===== config.mk =====
export PLATFORM = asap7
export DESIGN_NAME = hazard_detect_unit
export DESIGN_NICKNAME = d
export VERILOG_FILES = /design/src/rtl/hazard_detect_unit.sv
export SDC_FILE = /design/constraint.sdc
export NUM_CORES = 1
export LEC_CHECK = 0
export BUFFER_PORTS_ARGS = -buffer_cell BUFx4_ASAP7_75t_R
export CAP_MARGIN = 10
export CORE_MARGIN = 1
export CORE_UTILIZATION = 30
export CORNER = TC
export CTS_CLUSTER_SIZE = 30
export DETAILED_ROUTE_END_ITERATION = 6
export PLACE_DENSITY = 0.61
export SETUP_SLACK_MARGIN = 10.0
export SKIP_CTS_REPAIR_TIMING = 1
export SLEW_MARGIN = 25
export SYNTH_ARGS = -nofsm -noshare
export SYNTH_HDL_FRONTEND = slang
export SYNTH_SLANG_ARGS = --single-unit
export TNS_END_PERCENT = 1

===== constraint.sdc =====
# times in ps, capacitances in fF
create_clock -name clk -period 310 [get_ports clk]
set_input_delay 31 -clock clk [delete_from_list [all_inputs] [get_ports clk]]
set_output_delay 31 -clock clk [all_outputs]
set_load 0.5 [all_outputs]

===== src/rtl/hazard_detect_unit.sv =====
// Pipeline hazard controller: load-use stall, taken-branch flush, memory-wait freeze with watchdog.
// Optional perf counters are enabled with `define HAZARD_PERF_CNT_EN.
module hazard_detect_unit #(
    parameter int unsigned TIMEOUT_CYCLES = 255,
    parameter int unsigned CNT_W          = 8
) (
    input  logic       clk,
    input  logic       reset,
    input  logic       ID_EX_MemRead,
    input  logic [4:0] ID_EX_RegisterRt,
    input  logic [4:0] IF_ID_RegisterRs,
    input  logic [4:0] IF_ID_RegisterRt,
    input  logic       IF_ID_UsesRt,
    input  logic       EX_MEM_Branch,
    input  logic       EX_MEM_Zero,
    input  logic       EX_MEM_MemRead,
    input  logic       EX_MEM_MemWrite,
    input  logic       mem_ready,
    output logic       PCWrite,
    output logic       IF_ID_Write,
    output logic       IF_ID_Flush,
    output logic       ID_Flush_lwstall,
    output logic       ID_Flush_Branch,
    output logic       EX_Flush,
    output logic       Freeze,
    output logic       mem_timeout
`ifdef HAZARD_PERF_CNT_EN
    ,
    output logic [15:0] lwstall_cnt,
    output logic [15:0] brflush_cnt,
    output logic [15:0] memwait_cnt
`endif
);

    typedef enum logic [1:0] {
        ST_RUN,
        ST_LWS,
        ST_MWAIT
    } state_t;

    localparam logic [CNT_W-1:0] TO_LAST = CNT_W'(TIMEOUT_CYCLES - 1);

    state_t           state_q, state_d;
    logic [CNT_W-1:0] cnt_q, cnt_d;
    logic             mem_timeout_q, mem_timeout_d;

    logic lu, br, mb;

    always_comb begin
        lu = ID_EX_MemRead && (ID_EX_RegisterRt != 5'd0) &&
             ((ID_EX_RegisterRt == IF_ID_RegisterRs) ||
              (IF_ID_UsesRt && (ID_EX_RegisterRt == IF_ID_RegisterRt)));
        br = EX_MEM_Branch && EX_MEM_Zero;
        mb = (EX_MEM_MemRead || EX_MEM_MemWrite) && !mem_ready;
    end

    always_comb begin
        PCWrite          = 1'b1;
        IF_ID_Write      = 1'b1;
        IF_ID_Flush      = 1'b0;
        ID_Flush_lwstall = 1'b0;
        ID_Flush_Branch  = 1'b0;
        EX_Flush         = 1'b0;
        Freeze           = 1'b0;
        state_d          = state_q;
        cnt_d            = cnt_q;
        mem_timeout_d    = mem_timeout_q;

        if (!reset) begin
            PCWrite       = 1'b0;
            IF_ID_Write   = 1'b0;
            state_d       = ST_RUN;
            cnt_d         = '0;
            mem_timeout_d = 1'b0;
        end else begin
            // Output priority: memory freeze, then branch flush, then load-use stall.
            if (mb) begin
                Freeze      = 1'b1;
                PCWrite     = 1'b0;
                IF_ID_Write = 1'b0;
            end else if (br) begin
                IF_ID_Flush     = 1'b1;
                ID_Flush_Branch = 1'b1;
                EX_Flush        = 1'b1;
            end else if (lu && (state_q != ST_LWS)) begin
                ID_Flush_lwstall = 1'b1;
                PCWrite          = 1'b0;
                IF_ID_Write      = 1'b0;
            end

            case (state_q)
                ST_RUN: begin
                    if (mb)
                        state_d = ST_MWAIT;
                    else if (lu && !br)
                        state_d = ST_LWS;
                end
                ST_LWS: begin
                    state_d = mb ? ST_MWAIT : ST_RUN;
                end
                ST_MWAIT: begin
                    if (mem_ready) begin
                        state_d = ST_RUN;
                        cnt_d   = '0;
                    end else begin
                        if (cnt_q != '1)
                            cnt_d = cnt_q + CNT_W'(1);
                        if (cnt_q == TO_LAST)
                            mem_timeout_d = 1'b1;
                    end
                end
                default: state_d = ST_RUN;
            endcase
        end
    end

    always_ff @(posedge clk) begin
        state_q       <= state_d;
        cnt_q         <= cnt_d;
        mem_timeout_q <= mem_timeout_d;
    end

    assign mem_timeout = mem_timeout_q;

`ifdef HAZARD_PERF_CNT_EN
    logic [15:0] lwstall_cnt_q, lwstall_cnt_d;
    logic [15:0] brflush_cnt_q, brflush_cnt_d;
    logic [15:0] memwait_cnt_q, memwait_cnt_d;

    always_comb begin
        lwstall_cnt_d = lwstall_cnt_q;
        brflush_cnt_d = brflush_cnt_q;
        memwait_cnt_d = memwait_cnt_q;
        if (!reset) begin
            lwstall_cnt_d = '0;
            brflush_cnt_d = '0;
            memwait_cnt_d = '0;
        end else begin
            if (ID_Flush_lwstall && (lwstall_cnt_q != '1))
                lwstall_cnt_d = lwstall_cnt_q + 16'd1;
            if (ID_Flush_Branch && (brflush_cnt_q != '1))
                brflush_cnt_d = brflush_cnt_q + 16'd1;
            if (Freeze && (memwait_cnt_q != '1))
                memwait_cnt_d = memwait_cnt_q + 16'd1;
        end
    end

    always_ff @(posedge clk) begin
        lwstall_cnt_q <= lwstall_cnt_d;
        brflush_cnt_q <= brflush_cnt_d;
        memwait_cnt_q <= memwait_cnt_d;
    end

    assign lwstall_cnt = lwstall_cnt_q;
    assign brflush_cnt = brflush_cnt_q;
    assign memwait_cnt = memwait_cnt_q;
`endif

endmodule


==> results of run 1 <==
==> registers in the layout (all words and copies together), names as in the netlist <==
signal       flops
state_q          2
cnt_q            8
mem_timeout      1
==> routing by layer <==
layer	routed length, microns	share of wire
M2	93	0.40
M3	106	0.45
M4	20	0.086
M5	13	0.056
M6	0	0
M7	0	0
==> path summary, 6_finish.rpt <==
path | startpoint | to | cells after the start
max | state_q[0] | IF_ID_Write | 5
min | reset | cnt_q[6] | 2
max reg2reg | cnt_q[1] | cnt_q[5] | 4
min reg2reg | mem_timeout | mem_timeout | 1
==> cells in the final DEF (no fill, tap or decap) <==
cell,instances
XNOR2x2,10
INVx1,13
AND5x1,1
BUFx2,4
AND4x2,1
AND3x1,7
AO31x2,1
OR2x2,1
NOR2x1,2
NAND2x1,3
DFFHQNx1,11
OR5x2,1
OAI21x1,3
OR4x2,2
BUFx4,31
OR3x2,1
OR3x1,8
OR4x1,3
OR5x1,1
OA31x2,1
AO21x1,2
NOR3x2,1
OA21x2,6
OA211x2,3
AND4x1,5
AND2x2,2
AOI21x1,2
NOR3x1,1
==> Yosys cell counts (all sizes together) <==
library cell	instances
INV	13
DFFHQN	11
XNOR2	10
OR3	9
AND3	7
AND4	6
OA21	6
OR4	5
BUF	4
NAND2	3
OA211	3
OAI21	3
AND2	2
AO21	2
AOI21	2
NOR2	2
NOR3	2
OR5	2
AND5	1
AO31	1
OA31	1
OR2	1
==> power breakdown <==
group          leakage [uW]  internal, uW  switching (uW)
Combinational        0.0116          16.6            8.55
Clock              0.000273          13.1            14.6
Sequential          0.00241          42.4           0.904
==> worst register-to-register path: stages (launching register included) <==
cell and delay (ps):
DFFHQNx1 78, OR3x2 55, OR3x1 41, AND4x1 22
OA211x2 30
==> cells by family after synthesis <==
group | after synthesis | share of synthesized area
XOR/XNOR | 10 | 0.133
buffers and inverters | 17 | 0.0777
AO/OA/AOI/OAI | 18 | 0.181
flip-flops | 11 | 0.267
AND/OR/NAND/NOR | 40 | 0.341
==> stage by stage <==
| stage | util | power [uW] | cell area, sq um | setup WS (ps) | instances |
|---|---|---|---|---|---|
| finish | 0.423 | 96.1 | 16.4 | 48.5 | 173 |
| global route | 0.423 | 98.6 | 16.4 | 39.7 | 173 |
| CTS | 0.423 | 96.2 | 16.4 | 48.1 | 173 |
| detailed placement | 0.415 | 70.3 | 16.2 | 77.9 | 169 |
| global placement | 0.415 | 70.3 | 16.2 | 79.8 | 169 |
| floorplan | - | 58.3 | 12.0 | 93.6 | 96 |
==> area by class of cell <==
cell class | count | share of cell area
multi-input combinational | 68 | 0.479
tap | 46 | 0.0816
clock buffer | 4 | 0.0177
inverter | 13 | 0.0346
sequential | 11 | 0.195
timing repair buffer | 31 | 0.192
==> impl_results.md, run 1 <==
* Status: complete, no violations
* Vias in the first global route at between 900 and 1,000
* Worst rel slew slack at 0.774
* Synth Area per Inst at 0.125 sq um
* Max Cap Violations at 0
* Max-slew violation count at 0
* Synth Net Count at between 100 and 150
* WP data required at 279 ps
* CTS Buf Count at 3
* Maximum clock frequency at approximately 3800 MHz
* Clk sinks at 11
* Fin. Hold Viols at 0
* Post-Syn Area at 12.0 sq um
* Starting density of the core at 0.309
* Synth area leader: DFFHQNx1
* Sequential Area at 3.21 sq um
* Pin count of the biggest net entering global routing at 9
* DRT antenna net count at 0
* Die area at 69.4 sq um
* Synth Register Bits at 11
* Nets at 152
* Clock Latency Late Sink at 40 ps
* Port bufs at 31
* Crit-path max cell delay at 67 ps
* Critical-path top delay cell: DFFHQNx1
* Synth top area share at 0.267
* Die W at ~8.3 microns
* Worst-margin pin slew at 72.5 ps
* Max VDD drop at roughly 0.0013 V
* Top Family by Delay on Critical Path: flip-flops
* ANT cells at 0
* Clk_skew at 2.56 ps
* Gr busiest metal: M2
* M4 Usage GRT at 0.0206
* Buf/Inv on CP at 2
* Area contributors post-synth: DFFHQNx1, XNOR2x2, OR3x1
* Leakage at around 0.014 uW
* Die span in y at 8.33 microns
* CP arrival at 230 ps
* Area Growth Syn to Fin at 36.9%
* Site Rows at 23
* Hold_ws at 17.1 ps
* M2 usage at 0.0972
* M3 Resource Use GR at 0.0802
* CTS clock-pin slew for the worst setup and hold paths at 22 ps
* Worst setup path class: reg2out
* Multi-input gate area at 7.87 sq um
* H-tree levels at 1
* Final worst path period need at between 200 and 300 ps
* Via count at 973
* CTS tree: built
* GP Congestion at 0.484
* Crit path capture type: primary output
* Worst Hold Class: in2reg
* Mean routed wirelength per cell at 1.35 microns
* DRT iter0 DRCs at 49
* CP cell instances: INVx1, NAND2x1, AND4x1, AOI21x1, BUFx4
* Vias per cell at 5.62
* Synth unique cells at 28
* RSZ-0062 raised after global routing: no
* Ports at 32
* Pwr dens at 5850 nW/um^2
* CP startpoint kind: register
* Drt first pass iters at 3
* Ys Warns at 1
* Share of layout cells above drive strength 1 at 0.512
* Total overflow reported by the global router at 0
* Setup Viol. Count Final at 0
* First-pass GRT wire length at 409 microns
* Wirelength, routed at about 230 microns
* Crit-path max FO at 4
* Total Routing Usage GR at 0.0444
* Root Driver: BUFx2
* Mapped Cells at 96
* Register area share after synthesis at 0.267
* CORE AREA at a little under 40 sq um
* # DRC at 0
* Total negative slack at 0 ps
* Tcrit/Tclk final at 0.843
* Number of fill cells at 189
* Longest Clk Path Bufs at 2
* DPL Wire Length at 201 microns
* FF-to-FF setup slack at ~80 ps
No activity file was read; power rests on OpenSTA's default activity.
==> run 2: changes to the inputs <==
==> constraint.sdc (replaced) <==
# times in ps, capacitances in fF
create_clock -name clk -period 270 [get_ports clk]
set_input_delay 27 -clock clk [delete_from_list [all_inputs] [get_ports clk]]
set_output_delay 27 -clock clk [all_outputs]
set_load 0.5 [all_outputs]
==> run 2 against run 1 <==
Against the previous run:
- via count fell by 1.5%
- die area did not move
- critical endpoint is now PCWrite
- core utilization rose by 0.22 points
==> impl_results.md, run 2 (synthesis gave the netlist of run 1 again) <==
* Share of layout cells above drive strength 1 at 0.516 (+0.00381)
* Pre-CTS WS at 45.9 ps (-31.9 ps)
* Most frequent cells in the layout: BUFx4, INVx1, DFFHQNx1, XNOR2x2, OR3x1
* CP startpoint kind: register
* Crit-path max FO at 4 (unchanged)
* Total negative slack at 0 ps (unchanged)
* Starting density of the core at 0.309 (unchanged)
* Tcrit/Tclk final at 0.928
* Clock Latency Late Sink at 41 ps (about the same)
* Via count at 958 (-1.5%)
* Max-slew violation count at 0 (unchanged)
* Status: complete, no violations
* Longest Clk Path Bufs at 2 (unchanged)
* Clk sinks at 11 (unchanged)
* Die span in y at 8.33 microns (unchanged)
* Final core occ at 0.425 (+0.00225)
* Worst rel slew slack at 0.784 (+0.0103)
* Setup Viol. Count Final at 0 (unchanged)
* Vias per cell at 5.51 (-2.1%)
* Worst setup path class: reg2out
* Fin. Hold Viols at 0 (unchanged)
* Max Cap Violations at 0 (unchanged)
* Total overflow reported by the global router at 0 (unchanged)
* Worst-margin pin slew at 69.2 ps (-3.28 ps)
* RSZ-0062 raised after global routing: no
* M2 wire length at 96 microns (+3.2%)
* Final worst path period need at 251 ps
* Mean routed wirelength per cell at 1.41 microns (+4.5%)
* Drt first pass iters at 3 (unchanged)
* WP data required at 243 ps (-36 ps)
* CORE AREA at 38.9 sq um (unchanged)
* Port bufs at 31 (unchanged)
* Site Rows at 23 (unchanged)
* Maximum clock frequency at 3990 MHz
* Total Routing Usage GR at 0.0465 (+0.00206)
* DRT iter0 DRCs at 11 (-78%)
* Max VDD drop at 0.00200 V (+59%)
* H-tree levels at 1 (unchanged)
* CTS tree: built
* Worst Hold Class: in2reg
* ANT cells at 0 (unchanged)
* Placed cells at 169 (unchanged)
* DR WL M3 at 111 microns (+4.7%)
* Nets at 153 (+0.66%)
* Leakage at 0.0145 uW (+1.4%)
* Wirelength, routed at 245 microns (+5.2%)
* DRT antenna net count at 0 (unchanged)
* Final WS setup at 19.4 ps (-29.1 ps)
* Die area at 69.4 sq um (unchanged)
* CP arrival at 224 ps (-7 ps)
* Count of non-filler cells in the finished layout at 174 (+0.58%)
* Most common cell after layout, fill and taps aside: BUFx4
* Largest Register: cnt_q
* Die W at 8.33 microns (unchanged)
* Area Growth Syn to Fin at 37.6%
* Root Driver: BUFx2
* GP Congestion at 0.485 (+0.33%)
* Clk_skew at 2.20 ps (-0.357 ps)
* Max FFs per register at 8 (unchanged)
* Pin count of the biggest net entering global routing at 9 (unchanged)
* Vias in the first global route at 1,003 (+2.8%)
* # DRC at 0 (unchanged)
* CTS clock-pin slew for the worst setup and hold paths at 22 ps (about the same)
* Crit path capture type: primary output
* M4 wire len at 21 microns (+5.0%)
* Ports at 32 (unchanged)
* First-pass GRT wire length at 412 microns (+0.73%)
* CTS Buf Count at 3 (unchanged)
* Pwr dens at 6710 nW/um^2 (+15%)
* DPL Wire Length at 208 microns (+3.3%)
[run 2: cell types whose count changed in the layout (fill, tap and decap cells not counted)]
cell,previous run,this run
BUFx3,0,1
[run 2: worst max-delay path: stages (launching register included)]
cell and delay (ps):
DFFHQNx1 61, INVx1 23, NAND2x1 22, AND4x1 35, AOI21x1 13, BUFx4 28
[run 2: power by group]
part	switching, uW	total [uW]	internal, uW
logic	9.92	29.0	19.1
clock network	17.2	32.2	15.0
registers	1.00	49.7	48.7
[run 2: per-stage QoR]
stage               total power (uW)  area, sq um  hold WS (ps)
floorplan                       66.9         12.0          28.9
global placement                80.7         16.2          52.6
detailed placement              80.9         16.2          53.1
CTS                              112         16.4          12.9
global route                     115         16.5          11.2
finish                           111         16.5          13.0
[run 2: cell type report]
cell class	instances	area, sq um
Fill cell	191	22.4
Clock buffer	4	0.292
Sequential cell	11	3.21
Multi-Input combinational cell	68	7.87
Inverter	13	0.569
Tap cell	46	1.34
Timing Repair Buffer	32	3.25
[run 2: worst paths after layout]
kind / from / to / cells past startpoint / slack, ps
max: state_q[0] / PCWrite / 5 / 19
min: reset / cnt_q[6] / 2 / 13
max reg2reg: cnt_q[1] / cnt_q[5] / 4 / 42
min reg2reg: mem_timeout / mem_timeout / 1 / 53
[run 2: routing by layer]
metal,part of all wire,up-vias,track usage
M5,0.065,0,0.0222
M7,0,-,0
M2,0.39,482,0.0976
M3,0.45,54,0.0854
M1,-,405,-
M6,0,0,0
M4,0.086,17,0.0242
==> run 3: changes to the inputs <==
--- a/config.mk
+++ b/config.mk
@@ -8,11 +8,11 @@
 export BUFFER_PORTS_ARGS = -buffer_cell BUFx4_ASAP7_75t_R
 export CAP_MARGIN = 10
 export CORE_MARGIN = 1
-export CORE_UTILIZATION = 30
+export CORE_UTILIZATION = 50
 export CORNER = TC
 export CTS_CLUSTER_SIZE = 30
 export DETAILED_ROUTE_END_ITERATION = 6
-export PLACE_DENSITY = 0.61
+export PLACE_DENSITY = 0.88
 export SETUP_SLACK_MARGIN = 10.0
 export SKIP_CTS_REPAIR_TIMING = 1
 export SLEW_MARGIN = 25
==> run 3 against run 2 <==
Against the previous run:
- cell count decreased by 6.9%
- clock power increased by 1%
- hold slack got worse by 0.86 ps
- design area decreased by 2.1%
- core utilization increased by 30 points
- die area decreased by 31%
- via count increased by 4.1%
- largest power group unchanged
- highest routed layer unchanged
==> impl_results.md, run 3 (synthesis gave the netlist of run 1 again) <==
* Status: complete, no violations
* Wirelength, routed at 253 microns (+3.3%)
* Starting density of the core at 0.539 (+0.230)
* Tcrit/Tclk final at 0.933 (+0.00520)
* Clock Power Share at 0.293 (+0.003)
* Max FFs per register at 8 (unchanged)
* Share of layout cells above drive strength 1 at 0.516 (unchanged)
* Sequential Area at 3.21 sq um (unchanged)
* Switching Power at 28.6 uW (+1.7%)
* Root Driver: BUFx2
* H-tree levels at 1 (unchanged)
* Int Pwr at 82.8 uW (about the same)
* Clk_skew at 2.34 ps (+0.133 ps)
* Vias in the first global route at 994 (-0.90%)
* Clock Latency Late Sink at 42 ps (about the same)
* Crit path capture type: primary output
* Pre-CTS WS at 43.0 ps (-2.96 ps)
* Vias per cell at 6.15 (+12%)
* CTS clock-pin slew for the worst setup and hold paths at 22 ps (about the same)
* WP data required at 243 ps (about the same)
* Switch share at 0.257 (+0.00322)
* Via count at 997 (+4.1%)
* Port bufs at 31 (unchanged)
* DRT iter0 DRCs at 16 (+5)
* Placed cells at 157 (-7.1%)
* Longest Clk Path Bufs at 2 (unchanged)
* Leakage at 0.0145 uW (unchanged)
* RSZ-0062 raised after global routing: no
* Most frequent cells in the layout: BUFx4, INVx1, DFFHQNx1, XNOR2x2, OR3x1
* Ports at 32 (unchanged)
* Worst Hold Class: in2reg
* Die area at 47.6 sq um (-31%)
* Mean routed wirelength per cell at 1.56 microns (+11%)
* Max Cap Violations at 0 (unchanged)
* Drt first pass iters at 2 (-1)
* # DRC at 0 (unchanged)
* Most common cell after layout, fill and taps aside: BUFx4
* Worst setup path class: reg2out
* Nets at 153 (unchanged)
* CP arrival at 225 ps (about the same)
* Total negative slack at 0 ps (unchanged)
* Total overflow reported by the global router at 0 (unchanged)
* CTS tree: built
* CORE AREA at 22.3 sq um (-43%)
* Die span in y at 6.90 microns (-17%)
* Setup Viol. Count Final at 0 (unchanged)
* Sequential Power Share at 0.446 (-0.002)
* Max layer used: M5
* Maximum clock frequency at 3970 MHz (-0.56%)
* Final worst path period need at 252 ps (+1.40 ps)
* Site Rows at 17 (-26%)
* Crit-path max FO at 4 (unchanged)
* CTS Buf Count at 3 (unchanged)
* Pin count of the biggest net entering global routing at 9 (unchanged)
* DRT antenna net count at 0 (unchanged)
* M4 wire len at 25 microns (+19%)
* Hold_ws at 12.1 ps (-0.856 ps)
* GP Congestion at 0.514 (+5.8%)
* Final core occ at 0.725 (+0.300)
* DR WL M3 at 116 microns (+4.5%)
* CP startpoint kind: register
* Clk sinks at 11 (unchanged)
* Area Growth Syn to Fin at 34.7%
* Max-slew violation count at 0 (unchanged)
* Fin. Hold Viols at 0 (unchanged)
* Worst-margin pin slew at 69.7 ps (+0.525 ps)
* M2 wire length at 92 microns (-4.2%)
* Count of non-filler cells in the finished layout at 162 (-6.9%)
* First-pass GRT wire length at 421 microns (+2.2%)
* Worst rel slew slack at 0.782 (-0.00164)
* Largest Register: cnt_q
* Combinational cell fraction of total power at 0.261 (about the same)
* Multi-input gate area at 7.87 sq um (unchanged)
* Final WS setup at 18.0 ps (-1.40 ps)
* Pwr dens at 6880 nW/um^2 (+2.6%)
* DPL Wire Length at 214 microns (+2.9%)
* ANT cells at 0 (unchanged)
* Max VDD drop at 0.00335 V (+68%)
* Die W at 6.90 microns (-17%)
* Total Routing Usage GR at 0.0677 (+0.0212)
* Number of fill cells at 102 (-47%)
run 3: cell counts in the layout (fill, tap and decap cells not counted):
No cell type changed its count.
run 3: path summary, 6_finish.rpt:
kind | start | endpoint | slack, ps | cells after the start
worst max-delay path | state_q[0] | IF_ID_Write | 18 | 5
worst min-delay path | reset | cnt_q[6] | 12 | 2
worst max register to register | cnt_q[1] | cnt_q[5] | 39 | 4
worst min register to register | mem_timeout | mem_timeout | 55 | 1
run 3: through the flow:
stage,total power [uW],cell area (sq um)
2_1_floorplan,66.9,12.0
3_3_place_gp,80.4,15.8
5_1_grt,114,16.2
4_1_cts,111,16.1
3_5_place_dp,80.8,15.8
6_report,111,16.2
run 3: power groups by stage:
stage / sequential, uW / clock (uW) / combinational [uW]
2_1_floorplan: 51.5 / 0 / 15.5
5_1_grt: 49.7 / 34.6 / 30.0
4_1_cts: 49.7 / 32.6 / 29.1
6_report: 49.7 / 32.6 / 29.1
3_3_place_gp: 51.7 / 0 / 28.7
3_5_place_dp: 51.7 / 0 / 29.1
run 3: worst max-delay path: stages (launching register included):
cell      delay (ps)
DFFHQNx1          62
INVx1             23
NAND2x1           22
AND4x1            35
AOI21x1           13
BUFx4             28
run 3: per-layer routing:
metal	global-route usage	up-vias
M1	-	405
M2	0.127	515
M3	0.125	59
M4	0.0377	18
M5	0.0455	0
M6	0	0
M7	0	-
run 3: cell type report:
class	count	area share
repair buffers	32	0.201
inverters	13	0.0351
well taps	34	0.0613
clock buffers	4	0.0180
flip-flops and latches	11	0.198
multi-input cells	68	0.486
